## src/rtl/crc_seq_ctrl.sv

```systemverilog
// Transmit-side LCRC sequencer: numbers each TLP, drives the CRC engine with a timeout,
// forwards the framed result to the replay buffer and throttles intake on a full replay window.
module crc_seq_ctrl #(
  parameter int TLP_W   = 96,
  parameter int OUT_W   = 128,
  parameter int SEQ_W   = 12,
  parameter int MAX_OUT = 8,
  parameter int OCC_W   = 4,
  parameter int TIMEOUT = 64
) (
  input  logic             clk,
  input  logic             rst,
  input  logic             tlp_valid,
  output logic             tlp_ready,
  input  logic [TLP_W-1:0] tlp_data,
  output logic             eng_start,
  output logic [TLP_W-1:0] eng_tlp,
  output logic [SEQ_W-1:0] eng_seq,
  input  logic             eng_rdy,
  input  logic [OUT_W-1:0] eng_crc_out,
  output logic             rb_valid,
  input  logic             rb_ready,
  output logic [OUT_W-1:0] rb_data,
  output logic [SEQ_W-1:0] rb_seq,
  input  logic             ack_valid,
  input  logic [SEQ_W-1:0] ack_seq,
  output logic [OCC_W-1:0] outstanding,
  output logic             timeout_err,
  output logic             busy
);

  localparam int CNT_W = (TIMEOUT > 1) ? $clog2(TIMEOUT) : 1;
  localparam logic [CNT_W-1:0] CNT_LAST = CNT_W'(TIMEOUT - 1);
  localparam logic [CNT_W-1:0] CNT_INC  = {{(CNT_W-1){1'b0}}, 1'b1};
  localparam logic [SEQ_W-1:0] SEQ_INC  = {{(SEQ_W-1){1'b0}}, 1'b1};
  localparam logic [OCC_W-1:0] OCC_MAX  = OCC_W'(MAX_OUT);

  typedef enum logic [1:0] {
    ST_IDLE = 2'd0,
    ST_LOAD = 2'd1,
    ST_WAIT = 2'd2,
    ST_OUT  = 2'd3
  } state_t;

  state_t           state_r;
  logic [SEQ_W-1:0] next_seq_r;
  logic [SEQ_W-1:0] ack_ptr_r;
  logic [OCC_W-1:0] occ_r;
  logic [CNT_W-1:0] wait_cnt_r;
  logic             eng_start_r;
  logic [TLP_W-1:0] eng_tlp_r;
  logic [SEQ_W-1:0] eng_seq_r;
  logic             rb_valid_r;
  logic [OUT_W-1:0] rb_data_r;
  logic [SEQ_W-1:0] rb_seq_r;
  logic             timeout_err_r;
  logic             busy_r;

  logic             tlp_ready_s;
  logic             accept_s;
  logic             hs_s;
  logic [SEQ_W-1:0] ack_dist_s;
  logic             ack_hit_s;
  logic [SEQ_W-1:0] next_seq_nxt_s;
  logic [SEQ_W-1:0] ack_ptr_nxt_s;
  logic [OCC_W-1:0] occ_nxt_s;

  // Intake gating, handshake detection, ACK window test and next pointer values
  always_comb begin
    tlp_ready_s    = 1'b0;
    hs_s           = 1'b0;
    ack_hit_s      = 1'b0;
    next_seq_nxt_s = next_seq_r;
    ack_ptr_nxt_s  = ack_ptr_r;

    // rst gates the ready so that every output reads 0 while reset is held
    if (rst && (state_r == ST_IDLE) && (occ_r < OCC_MAX)) begin
      tlp_ready_s = 1'b1;
    end else begin
      tlp_ready_s = 1'b0;
    end
    accept_s = tlp_valid & tlp_ready_s;

    if ((state_r == ST_OUT) && rb_valid_r && rb_ready) begin
      hs_s           = 1'b1;
      next_seq_nxt_s = next_seq_r + SEQ_INC;
    end else begin
      hs_s           = 1'b0;
      next_seq_nxt_s = next_seq_r;
    end

    // An ACK counts only if it names an entry inside the current unacknowledged window
    ack_dist_s = ack_seq - ack_ptr_r;
    if (ack_valid && (ack_dist_s < {{(SEQ_W-OCC_W){1'b0}}, occ_r})) begin
      ack_hit_s     = 1'b1;
      ack_ptr_nxt_s = ack_seq + SEQ_INC;
    end else begin
      ack_hit_s     = 1'b0;
      ack_ptr_nxt_s = ack_ptr_r;
    end

    occ_nxt_s = next_seq_nxt_s[OCC_W-1:0] - ack_ptr_nxt_s[OCC_W-1:0];
  end

  // Sequence/ACK pointers and registered occupancy
  always_ff @(posedge clk or negedge rst) begin
    if (!rst) begin
      next_seq_r <= {SEQ_W{1'b0}};
      ack_ptr_r  <= {SEQ_W{1'b0}};
      occ_r      <= {OCC_W{1'b0}};
    end else begin
      next_seq_r <= next_seq_nxt_s;
      ack_ptr_r  <= ack_ptr_nxt_s;
      occ_r      <= occ_nxt_s;
    end
  end

  // Main sequencing FSM with its registered outputs
  always_ff @(posedge clk or negedge rst) begin
    if (!rst) begin
      state_r       <= ST_IDLE;
      wait_cnt_r    <= {CNT_W{1'b0}};
      eng_start_r   <= 1'b0;
      eng_tlp_r     <= {TLP_W{1'b0}};
      eng_seq_r     <= {SEQ_W{1'b0}};
      rb_valid_r    <= 1'b0;
      rb_data_r     <= {OUT_W{1'b0}};
      rb_seq_r      <= {SEQ_W{1'b0}};
      timeout_err_r <= 1'b0;
      busy_r        <= 1'b0;
    end else begin
      eng_start_r   <= 1'b0;
      timeout_err_r <= 1'b0;
      case (state_r)
        ST_IDLE: begin
          if (accept_s) begin
            eng_tlp_r   <= tlp_data;
            eng_seq_r   <= next_seq_r;
            eng_start_r <= 1'b1;
            busy_r      <= 1'b1;
            state_r     <= ST_LOAD;
          end else begin
            state_r <= ST_IDLE;
          end
        end
        ST_LOAD: begin
          wait_cnt_r <= {CNT_W{1'b0}};
          state_r    <= ST_WAIT;
        end
        ST_WAIT: begin
          if (eng_rdy) begin
            rb_data_r  <= eng_crc_out;
            rb_seq_r   <= eng_seq_r;
            rb_valid_r <= 1'b1;
            state_r    <= ST_OUT;
          end else if (wait_cnt_r == CNT_LAST) begin
            // Abandon the TLP; next_seq is untouched so the retry reuses the number
            timeout_err_r <= 1'b1;
            busy_r        <= 1'b0;
            state_r       <= ST_IDLE;
          end else begin
            wait_cnt_r <= wait_cnt_r + CNT_INC;
          end
        end
        ST_OUT: begin
          if (hs_s) begin
            rb_valid_r <= 1'b0;
            busy_r     <= 1'b0;
            state_r    <= ST_IDLE;
          end else begin
            state_r <= ST_OUT;
          end
        end
        default: begin
          rb_valid_r <= 1'b0;
          busy_r     <= 1'b0;
          state_r    <= ST_IDLE;
        end
      endcase
    end
  end

  assign tlp_ready   = tlp_ready_s;
  assign eng_start   = eng_start_r;
  assign eng_tlp     = eng_tlp_r;
  assign eng_seq     = eng_seq_r;
  assign rb_valid    = rb_valid_r;
  assign rb_data     = rb_data_r;
  assign rb_seq      = rb_seq_r;
  assign outstanding = occ_r;
  assign timeout_err = timeout_err_r;
  assign busy        = busy_r;

endmodule
```

## config.mk

```make
export PLATFORM = asap7
export DESIGN_NAME = crc_seq_ctrl
export DESIGN_NICKNAME = d
export VERILOG_FILES = /design/src/rtl/crc_seq_ctrl.sv
export SDC_FILE = /design/constraint.sdc
export NUM_CORES = 1
export LEC_CHECK = 0
export BUFFER_PORTS_ARGS = -buffer_cell BUFx2_ASAP7_75t_R
export CORE_AREA = 1 1 29 29.2
export CORNER = BC
export DETAILED_ROUTE_END_ITERATION = 10
export DIE_AREA = 0 0 30 30.2
export HOLD_SLACK_MARGIN = 10.0
export SLEW_MARGIN = 10
export SYNTH_ARGS = -nofsm -noshare
export SYNTH_HDL_FRONTEND = slang
export SYNTH_SLANG_ARGS = --single-unit
```

## constraint.sdc

```tcl
# times in ps, capacitances in fF
create_clock -name clk -period 390 [get_ports clk]
set_input_delay 39 -clock clk [delete_from_list [all_inputs] [get_ports clk]]
set_output_delay 39 -clock clk [all_outputs]
set_load 0.5 [all_outputs]
```

After elaboration in Yosys (flattened, before gate mapping)
Cells that the tools add are included.

Register bits: 288. Output and inout bits: 257. Input bits: 242. Word-level logic and storage cells: 72.

Eq/ne operators: 11. Magnitude comparators: 2. Bitwise logic cells: 1. Muxes and demuxes: 24. Add/subtract/negate cells: 5. Reductions and logical operators: 14.

Operators by type and width (count): adder 12 x 1 -> 12 bit (second input constant) (2); two-way mux 1 bit (13); < comparator 12 x 4 -> 1 bit (1); two-way mux 6 bit (2); inequality test 2 bit (second input constant) (6); one-hot mux 6 bit (2 select lines) (1); subtractor 12 bit (1); two-way mux 4 bit (2); one-hot mux 2 bit (4 select lines) (1); adder 6 x 1 -> 6 bit (second input constant) (1); == test 6 bit (second input constant) (1); two-way mux 2 bit (3); AND reduction 3 bit (2); logical AND 1 bit (5); AND reduction 5 bit (1); == test 2 bit (second input constant) (2); < comparator 4 bit (second input constant) (1); AND reduction 2 bit (2); nonzero test 2 bit (2); subtractor 4 bit (1); inequality test 3 bit (second input constant) (1); one-hot mux 1 bit (3 select lines) (1); nonzero test 3 bit (1); == test 2 x 1 -> 1 bit (second input constant) (1); other kinds (3) (3).

Logic depth before layout (Yosys ltp)
Gate-level depths: netlist of run 1.

Word-level depth: 7. Mapped depth: 13. Mapped depth without buffers: 12.

Worst setup path after synthesis of run 1
Ideal clock, no wire load.

Kind: register -> register. From: register ack_ptr_r[1]. To: register occ_r[2], in the netlist outstanding[2]. Cell stages (with the launch flop): 13. Path slack: 42.4 ps. Data arrival time: 332.9 ps. Period minus slack after synthesis: 347.6 ps. Library setup time: 14.7 ps. Cells stage by stage: DFFASRHQNx1 > OA211x2 > OR3x2 > XOR2x2 > AO221x1 > OR4x1 > AOI211x1 > AND4x1 > OR2x2 > OA21x2 > FAx1 > XNOR2x2 > XNOR2x2.

Longest elaborated chain between the ends: 5.

RTL lines: start, declared (RTL line 47) `logic [SEQ_W-1:0] ack_ptr_r;`; start signal, assigned (RTL line 109) `ack_ptr_r <= {SEQ_W{1'b0}};`; start signal, assigned (RTL line 113) `ack_ptr_r <= ack_ptr_nxt_s;`; subtractor 12 bit (RTL line 93) `ack_dist_s = ack_seq - ack_ptr_r;`; < comparator 12 x 4 -> 1 bit (RTL line 94) `if (ack_valid && (ack_dist_s < {{(SEQ_W-OCC_W){1'b0}}, occ_r})) begin`; logical AND 1 bit (RTL line 94); two-way mux 4 bit * (RTL line 94); subtractor 4 bit * (RTL line 102) `occ_nxt_s = next_seq_nxt_s[OCC_W-1:0] - ack_ptr_nxt_s[OCC_W-1:0];`; net occ_nxt_s[2] (RTL line 66) `logic [OCC_W-1:0] occ_nxt_s;`; end signal, assigned (RTL line 110) `occ_r <= {OCC_W{1'b0}};`; end signal, assigned (RTL line 114) `occ_r <= occ_nxt_s;`; end, declared (RTL line 48) `logic [OCC_W-1:0] occ_r;`.

Mark *: on every way through the listed nets, which the timed path passes. The rest lies on a longest branch. A chain may end at the register's enable or synchronous reset.

Worst setup path in the final report of run 1
Same ends and word-level chain as after synthesis.

==> results.json, run 1 <==
{
  "mostFrequentLayoutCell": "BUFx2",
  "fin_worst_skew_ps": 7.39,
  "syn_inst": 1337,
  "run_status": "completed",
  "port_buffers": 498,
  "hold_viol": 0,
  "cts_root_buf": "BUFx8",
  "overflow": 0,
  "grt_pass1_wl_mm": 8.34,
  "start_util": 0.247,
  "fin_crit_sh": 0.952,
  "p_total_mw": 1.82,
  "min_period_ps": 371,
  "cts_htree_levels": 1,
  "dpl.hpwl_mm": 3.76,
  "clk_pin_slew_worst_paths_ps": 14,
  "die_x_microns": 30,
  "synth_seq_area_share": 0.562,
  "maxCapViolCount": 0,
  "fmax_mhz": 2690,
  "clk_latency_ps": 68,
  "timing.rr.start": "ack_ptr_r[1]",
  "route.m3.wl_mm": 2.62,
  "ys_types": 40,
  "worstSetupStartpointType": "register",
  "syn_area_sq_um": 194,
  "ios": 499,
  "rsz0062_at_grt": "no",
  "critPathArrivalTime_ps": 426,
  "grt_max_degree": 124,
  "worstMarginPinSlew_ps": 210,
  "path_class": "reg2reg",
  "die_h_microns": 30.2,
  "n_antenna_cell": 0,
  "final_cell_mix": "BUFx2 (1032), DFFASRHQNx1 (288), TIEHIx1 (288)",
  "setup.worst_path.end_class": "register",
  "reg2reg_depth": 12,
  "core_area_sq_um": 785,
  "layout.nets": 2859,
  "grt_usage": 0.0700,
  "grt_pass1_vias": 15965,
  "p_per_area_mw_per_mm2": 6210,
  "required_ps": 444,
  "fin_tns_setup_ps": 0,
  "syn2layout_area_growth_pct": 51.2,
  "drc": 0,
  "maxSlewHeadroom": 0.342,
  "postRouteAntennaNets": 0,
  "dieArea_sq_um": 906,
  "synthSimpleGateAreaFrac": 0.152,
  "setup_viol": 0,
  "synthXorXnorAreaFrac": 0.0324,
  "via_per_inst": 5.96,
  "synth_warnings": 1,
  "rows": 104,
  "vias": 17219,
  "cts_made_buffers": 18,
  "gp_congestion": 0.563,
  "place_area_sq_um": 247,
  "final_area_sq_um": 293,
  "p_leak_nw": 163,
  "cts_buffer_depth": 3,
  "cts_sinks": 288,
  "avgSynthCellArea_sq_um": 0.145,
  "hp-class": "in2async",
  "setup_ws_ps": 18.8,
  "drt_iter0_drc": 344,
  "post_drt_wl_per_cell_microns": 1.93,
  "hold_buffers": 473,
  "r2r-end": "outstanding[2]",
  "post-cts-setup-buffers": 0,
  "synth-seq-cells": 288,
  "postRouteWirelength_mm": 5.58,
  "synth-compound-area-share": 0.154,
  "cts.repair.resized": 0,
  "drtPass1Iterations": 3,
  "stdcell_count": 2888,
  "maxSlewViolCount": 0,
  "hold_ws_ps": 13.9,
  "cp_max_fo": 7,
  "regToRegSetupSlack_ps": 19,
  "cts_tree": "built",
  "vdd_ir_drop_max_mv": 3.11,
  "wl_m2_mm": 1.91,
  "drive_above_1_share": 0.510,
  "placed_cells": 2324,
  "finalCoreUtilization": 0.374,
  "synth_comb_area_leader": "compound AO/OA/AOI/OAI gates",
  "m4_length_microns": 826,
  "yosys.area_share.adder": 0.00781,
  "dp_slack_ps": 22.9
}
==> cell usage after synthesis <==
master       count  area, sq um
AND2x2         143         12.5
AND3x1          99         8.66
AND4x1           4        0.408
AND5x1           2        0.233
AO211x2          1        0.233
AO21x1         236         20.6
AO221x1          3        0.437
AO22x1           1        0.131
AO32x1           3        0.350
AOI211x1         1        0.175
AOI21x1          8        0.933
AOI22x1          1        0.146
BUFx2           70         5.10
BUFx3            3        0.262
BUFx4f           1        0.117
BUFx6f           2        0.292
DFFASRHQNx1    288          109
FAx1             1        0.204
INVx1          272         11.9
INVx2            1       0.0583
MAJx2           10         1.31
NAND2x1         46         4.02
NOR2x1           5        0.437
OA211x2          3        0.350
OA21x2          40         4.08
OA222x2          2        0.350
OA22x2           2        0.292
OA31x2           1        0.219
OAI21x1         12         1.40
OAI22x1          1        0.146
OR2x2           16         1.40
OR3x1           11        0.962
OR3x2            1        0.102
OR4x1            6        0.612
OR5x1            1        0.117
TIEHIx1          1       0.0437
XNOR2x1          2        0.350
XNOR2x2         15         2.41
XOR2x1           1        0.175
XOR2x2          21         3.37
==> per-layer routing <==
layer / vias up / GRT usage / part of all wire
M7: - / 0 / 0
M6: 0 / 0 / 0
M5: 0 / 0.0129 / 0.040
M4: 274 / 0.0324 / 0.15
M3: 1350 / 0.140 / 0.47
M2: 9167 / 0.157 / 0.34
M1: 6428 / - / -
==> final cells by class <==
cell class / instances / area [sq um]
inverters: 273 / 12.0
clock inverters: 5 / 0.729
repair buffers: 1048 / 77.3
multi-input cells: 699 / 67.4
fillers: 3442 / 492
clock buffers: 26 / 6.63
flip-flops and latches: 288 / 109
well taps: 261 / 7.61
tie cells: 288 / 12.6
==> critical path, cell delays in order, from the launching register on <==
cell	delay, ps
DFFASRHQNx1	57
OA211x2	36
OR3x2	29
AO32x1	25
XNOR2x1	17
OR4x1	31
AOI211x1	17
AND4x1	40
OR2x2	22
OA21x2	20
FAx1	16
XNOR2x2	24
XNOR2x2	20
==> worst max path at each step <==
stage	from	endpoint	slack [ps]	cells past startpoint
final	ack_ptr_r[1]	outstanding[2]	19	12
after global routing	ack_ptr_r[1]	outstanding[2]	9	12
after CTS	ack_ptr_r[1]	outstanding[2]	18	12
after detailed placement	ack_seq[0]	outstanding[2]	23	13
after global placement	ack_seq[1]	outstanding[2]	26	13
after floorplan	ack_ptr_r[1]	outstanding[2]	42	12
==> sequential cells by signal, indices dropped and copies added, names as in the netlist <==
| register | flops |
|---|---|
| rb_valid | 1 |
| rb_seq | 12 |
| rb_data | 128 |
| eng_seq | 12 |
| busy | 1 |
| timeout_err | 1 |
| outstanding | 4 |
| eng_start | 1 |
| next_seq_r | 12 |
| wait_cnt_r | 6 |
| ack_ptr_r | 12 |
| eng_tlp | 96 |
| state_r | 2 |
==> cell families (layout without fill, tap and decap cells) <==
kind of cell | Yosys count | count (layout)
buffers and inverters | 349 | 1352
AOI/OAI and AO/OA | 315 | 315
adders and majority gates | 11 | 11
and+or+nand+nor | 334 | 334
other | 1 | 288
xor gates and xnor gates | 39 | 39
DFF | 288 | 288
==> report_power, final <==
part,internal [mW],switching [mW],leakage (nW)
Clock,0.482,0.414,6.95
Sequential,0.639,0.00691,29.4
Combinational,0.154,0.125,127
Power figures use the tool's default switching activity.
==> inputs of run 2 (changes only) <==
--- a/config.mk
+++ b/config.mk
@@ -6,6 +6,7 @@
 export NUM_CORES = 1
 export LEC_CHECK = 0
 export BUFFER_PORTS_ARGS = -buffer_cell BUFx2_ASAP7_75t_R
+export CAP_MARGIN = 20
 export CORE_AREA = 1 1 29 29.2
 export CORNER = BC
 export DETAILED_ROUTE_END_ITERATION = 10
==> constraint.sdc (replaced) <==
# times in ps, capacitances in fF
create_clock -name clk -period 480 [get_ports clk]
set_input_delay 48 -clock clk [delete_from_list [all_inputs] [get_ports clk]]
set_output_delay 48 -clock clk [all_outputs]
set_load 0.5 [all_outputs]
==> run 2 against run 1 <==
  * Final area shrank 6.9%
  * Setup slack gained 92 ps
  * Sequential cell count is the same
  * Hold slack lost 5.6 ps
  * Non-clock buffer count shrank 275
  * Combinational power shrank 33%
  * Total power shrank 23%
  * Cell count shrank 9.6%
  * Clock power shrank 23%
  * Global-route usage shrank 0.41 points
  * Clock skew shrank 1.4 ps
  * Wire length shrank 6.5%
==> results.json, run 2 (synthesis results as in run 1) <==
{
  "hp-class": "in2async",
  "finalCoreUtilization": 0.348,
  "cts_htree_levels": 1,
  "dpl.hpwl_mm": 3.78,
  "setup_ws_ps": 111,
  "vias": 15757,
  "min_period_ps": 369,
  "mostFrequentLayoutCell": "BUFx2",
  "grt_pass1_wl_mm": 7.81,
  "drive_above_1_share": 0.452,
  "filler_cell_count": 3540,
  "seq_area_sq_um": 109,
  "setup.worst_path.end_class": "register",
  "cts_buffer_depth": 3,
  "p_leak_nw": 149,
  "place_area_sq_um": 247,
  "fin_crit_sh": 0.768,
  "overflow": 0,
  "via_per_inst": 6.03,
  "cts_root_buf": "BUFx8",
  "drtPass1Iterations": 4,
  "stdcell_count": 2611,
  "final_area_sq_um": 273,
  "postRouteAntennaNets": 0,
  "gp_congestion": 0.567,
  "multi_input_area_sq_um": 67.4,
  "critPathArrivalTime_ps": 422,
  "largest_reg_flops": 128,
  "maxSlewHeadroom": 0.235,
  "layout.nets": 2583,
  "fin_worst_skew_ps": 5.97,
  "vdd_ir_drop_max_mv": 2.70,
  "hold_ws_ps": 8.35,
  "placed_cells": 2320,
  "cp_max_fo": 7,
  "hold_viol": 0,
  "drc": 0,
  "path_class": "reg2reg",
  "maxCapViolCount": 0,
  "die_h_microns": 30.2,
  "dp_slack_ps": 97.7,
  "clk_latency_ps": 67,
  "grt_pass1_vias": 14643,
  "worstSetupStartpointType": "register",
  "start_util": 0.247,
  "ios": 499,
  "n_antenna_cell": 0,
  "clk_pin_slew_worst_paths_ps": 15,
  "grt_max_degree": 126,
  "cts_tree": "built",
  "worstMarginPinSlew_ps": 245,
  "cts_made_buffers": 17,
  "grt_usage": 0.0659,
  "fin_tns_setup_ps": 0,
  "die_x_microns": 30,
  "core_area_sq_um": 785,
  "rsz0062_at_grt": "no",
  "final_cell_mix": "BUFx2 (757), DFFASRHQNx1 (288), TIEHIx1 (288)",
  "setup_viol": 0,
  "postRouteWirelength_mm": 5.21,
  "dieArea_sq_um": 906,
  "required_ps": 533,
  "syn2layout_area_growth_pct": 40.7,
  "cts_sinks": 288,
  "p_per_area_mw_per_mm2": 5140,
  "fmax_mhz": 2710,
  "p_total_mw": 1.40,
  "maxSlewViolCount": 0,
  "run_status": "completed",
  "port_buffers": 498,
  "rows": 104,
  "drt_iter0_drc": 392,
  "post_drt_wl_per_cell_microns": 2.00
}
## run 2: repair_timing
action / in CTS / in global routing
endpoints found under the setup margin: 0 / 0
setup buffers: 0 / 0
gates resized for setup: 0 / 0
hold buffers: 247 / 13
endpoints found under the hold margin: 259 / 13
## run 2: final timing paths
path / start / to / slack (ps) / cells after the start
setup / recovery: ack_ptr_r[1] / outstanding[2] / 111 / 12
hold / removal: rst / wait_cnt_r[2] / 8 / 3
setup reg to reg: ack_ptr_r[1] / outstanding[2] / 111 / 12
hold reg to reg: ack_ptr_r[6] / ack_ptr_r[6] / 45 / 1
max in group asynchronous: rst / eng_tlp[43] / 310 / 4
min in group clk: tlp_data[6] / eng_tlp[6] / 12 / 4
## run 2: worst max-delay path, stage by stage, from the launching register on
cell         delay, ps
DFFASRHQNx1         57
OA211x2             36
OR3x2               28
XOR2x2              20
AO221x1             22
OR4x1               31
AOI211x1            17
AND4x1              40
OR2x2               22
OA21x2              19
FAx1                16
XNOR2x2             24
XNOR2x2             20
## run 2: metal layers
| metal | vias up | wire length (microns) | track usage |
|---|---|---|---|
| M1 | 5874 | - | - |
| M2 | 8486 | 1910 | 0.154 |
| M3 | 1128 | 2340 | 0.126 |
| M4 | 267 | 768 | 0.0327 |
| M5 | 2 | 196 | 0.0108 |
| M6 | 0 | 0 | 0 |
| M7 | - | 0 | 0 |
## run 2: power by group
group / switching [mW] / total [mW] / internal [mW]
sequential: 0.00595 / 0.525 / 0.519
combinational: 0.0907 / 0.188 / 0.0972
clock: 0.333 / 0.691 / 0.358
## run 2: final cells by class
type,count,share of cell area
flip-flops and latches,288,0.400
multi-input cells,699,0.247
inverters,273,0.0438
repair buffers,773,0.210
well taps,261,0.0279
clock buffers,22,0.0218
tie cells,288,0.0461
clock inverters,7,0.00342
==> inputs of run 3 (changes only) <==
==> constraint.sdc (replaced) <==
# times in ps, capacitances in fF
create_clock -name clk -period 314 [get_ports clk]
set_input_delay 31.4 -clock clk [delete_from_list [all_inputs] [get_ports clk]]
set_output_delay 31.4 -clock clk [all_outputs]
set_load 0.5 [all_outputs]
==> run 3 against run 2 <==
  * Sequential share of layout area down 5.0 points
  * The run now ends with negative setup slack unresolved
  * Hold slack better by 4.8 ps
  * Final area up 14%
  * Critical path depth unchanged
  * Wire length up 13%
  * Core utilization up 5.0 points
  * Global-route usage up 0.69 points
  * Largest cell class unchanged
  * Die area unchanged
  * Via count up 16%
  * Setup slack worse by 140 ps
  * Combinational power up 93%
  * Register-to-register slack worse by 140 ps
==> results.json, run 3 (synthesis results as in run 1) <==
{
  "run_status": "finished, violations left",
  "violations": "negative setup slack",
  "fin_worst_skew_ps": 6.56,
  "path_class": "reg2reg",
  "mostFrequentLayoutCell": "BUFx2",
  "seq_area_sq_um": 109,
  "port_buffers": 498,
  "critPathArrivalTime_ps": 398,
  "grt_usage": 0.0728,
  "internal_power_mw": 1.61,
  "min_period_ps": 342,
  "drive_above_1_share": 0.552,
  "vias": 18326,
  "regToRegSetupSlack_ps": -28,
  "dpl.hpwl_mm": 3.91,
  "required_ps": 370,
  "clk_latency_ps": 69,
  "clk_pin_slew_worst_paths_ps": 14,
  "maxSlewHeadroom": 0.203,
  "crit_chain": "OA211x2 -> OR3x2 -> AO32x1 -> XNOR2x1 -> OR4x1 -> AOI211x1 -> AND4x2 -> OR2x2 -> OA21x2 -> FAx1 -> XNOR2x2 -> XNOR2x2",
  "cts_root_buf": "BUFx8",
  "setup_ws_ps": -27.6,
  "dieArea_sq_um": 906,
  "hold_end": "wait_cnt_r[5]",
  "p_per_area_mw_per_mm2": 7370,
  "postRouteWirelength_mm": 5.88,
  "setup_viol": 13,
  "fin_crit_sh": 1.09,
  "worst_hold_path.num_cells": 4,
  "multi_input_area_sq_um": 67.7,
  "filler_cell_count": 3367,
  "p_seq_frac": 0.349,
  "hp-class": "in2reg",
  "cts_tree": "built",
  "layout.nets": 3092,
  "drt_iter0_drc": 443,
  "vdd_ir_drop_max_mv": 4.16,
  "die_x_microns": 30,
  "pwr-share-clk": 0.494,
  "cpMostUsedCell": "XNOR2x2",
  "grt_max_degree": 110,
  "syn2layout_area_growth_pct": 60.7,
  "postRouteAntennaNets": 0,
  "swShare": 0.300,
  "fmax_mhz": 2930,
  "worstMarginPinSlew_ps": 255,
  "cts_htree_levels": 1,
  "grt_pass1_wl_mm": 8.59,
  "rows": 104,
  "worstSetupStartpointType": "register",
  "p_total_mw": 2.30,
  "hold_start": "eng_rdy",
  "p_comb_frac": 0.157,
  "critPathTopFamily": "simple AND/OR/NAND/NOR gates",
  "final_cell_mix": "BUFx2 (1202), DFFASRHQNx1 (288), TIEHIx1 (288)",
  "drtPass1Iterations": 4,
  "switching_power_mw": 0.691,
  "start_util": 0.247,
  "rsz0062_at_grt": "yes",
  "grt_pass1_vias": 16512,
  "maxSlewViolCount": 0,
  "slowest_stage": "DFFASRHQNx1",
  "maxCapViolCount": 0,
  "hold_viol": 0,
  "stdcell_count": 3122,
  "cts_made_buffers": 18,
  "via_per_inst": 5.87,
  "critPathMaxStageDelay_ps": 50,
  "placed_cells": 2377,
  "largest_reg_flops": 128,
  "ios": 499,
  "cts_sinks": 288,
  "n_antenna_cell": 0,
  "overflow": 0,
  "die_h_microns": 30.2,
  "r2r-end": "outstanding[2]",
  "cp_max_fo": 5,
  "dp_slack_ps": -28.1,
  "drc": 0,
  "timing.rr.start": "ack_ptr_r[1]",
  "p_leak_nw": 182,
  "post_drt_wl_per_cell_microns": 1.88,
  "reg2reg_depth": 12,
  "cts_buffer_depth": 3,
  "setup.worst_path.end_class": "register",
  "gp_congestion": 0.578,
  "core_area_sq_um": 785,
  "path_buf_inv": 0
}
run 3: cell count changes in the layout (fill, tap and decap cells not counted), sizes merged:
cell	delta
INV	-1
BUF	+513
CKINVDC	-1
run 3: worst max-delay path by stage:
stage / from / endpoint / slack [ps] / depth (start not counted)
2_1_floorplan: ack_ptr_r[1] / outstanding[2] / -32 / 12
3_3_place_gp: ack_ptr_r[1] / outstanding[2] / -28 / 12
3_5_place_dp: ack_ptr_r[1] / outstanding[2] / -28 / 12
4_1_cts: ack_ptr_r[1] / outstanding[2] / -28 / 12
5_1_grt: ack_ptr_r[1] / outstanding[2] / -37 / 12
6_report: ack_ptr_r[1] / outstanding[2] / -28 / 12
run 3: area by class of cell:
type	instances	area share
repair buffers	1281	0.306
flip-flops and latches	288	0.350
clock buffers	27	0.0218
well taps	261	0.0244
inverters	273	0.0383
multi-input cells	699	0.217
tie cells	288	0.0404
clock inverters	5	0.00182
run 3: worst register-to-register path, stage by stage, from the launching register on:
cell and delay [ps]:
DFFASRHQNx1 50, OA211x2 33, OR3x2 28, AO32x1 25
XNOR2x1 16, OR4x1 30, AOI211x1 16, AND4x2 34
OR2x2 18, OA21x2 19, FAx1 15, XNOR2x2 24
XNOR2x2 20
run 3: power by group through the flow:
| stage | clock (mW) | combinational (mW) | sequential (mW) |
|---|---|---|---|
| final | 1.14 | 0.362 | 0.802 |
| after global routing | 1.20 | 0.379 | 0.800 |
| after CTS | 1.16 | 0.315 | 0.802 |
| after detailed placement | 0 | 0.228 | 0.822 |
| after global placement | 0 | 0.227 | 0.822 |
| after floorplan | 0 | 0.106 | 0.821 |
run 3: metrics by stage:
stage	TNS, ps	area (sq um)	hold slack (ps)	utilization
3_3_place_gp	-51.6	252	45.1	0.321
4_1_cts	-53.8	295	-17.2	0.375
6_report	-168	312	13.2	0.397
2_1_floorplan	-39.3	207	14.5	-
5_1_grt	-277	312	9.27	0.397
3_5_place_dp	-58.9	252	45.6	0.321
run 3: what timing repair did:
| action | 4_1_cts | 5_1_grt |
|---|---|---|
| hold endpoints to repair | 417 | 84 |
| pin swaps | 1 | 9 |
| gates resized for setup | 2 | 9 |
| endpoints found under the setup margin | 4 | 9 |
| cloned | 0 | 1 |
| hold buffers | 485 | 217 |
| setup buffers | 1 | 10 |
run 3: layer usage:
metal  part of all wire  wire, microns  GRT usage  up-vias
M6                    0              0          0        0
M4                 0.15            863     0.0329      289
M7                    0              0          0        -
M5                0.036            212     0.0134        2
M2                 0.33           1970      0.158     9669
M1                    -              -          -     6894
M3                 0.48           2840      0.151     1472
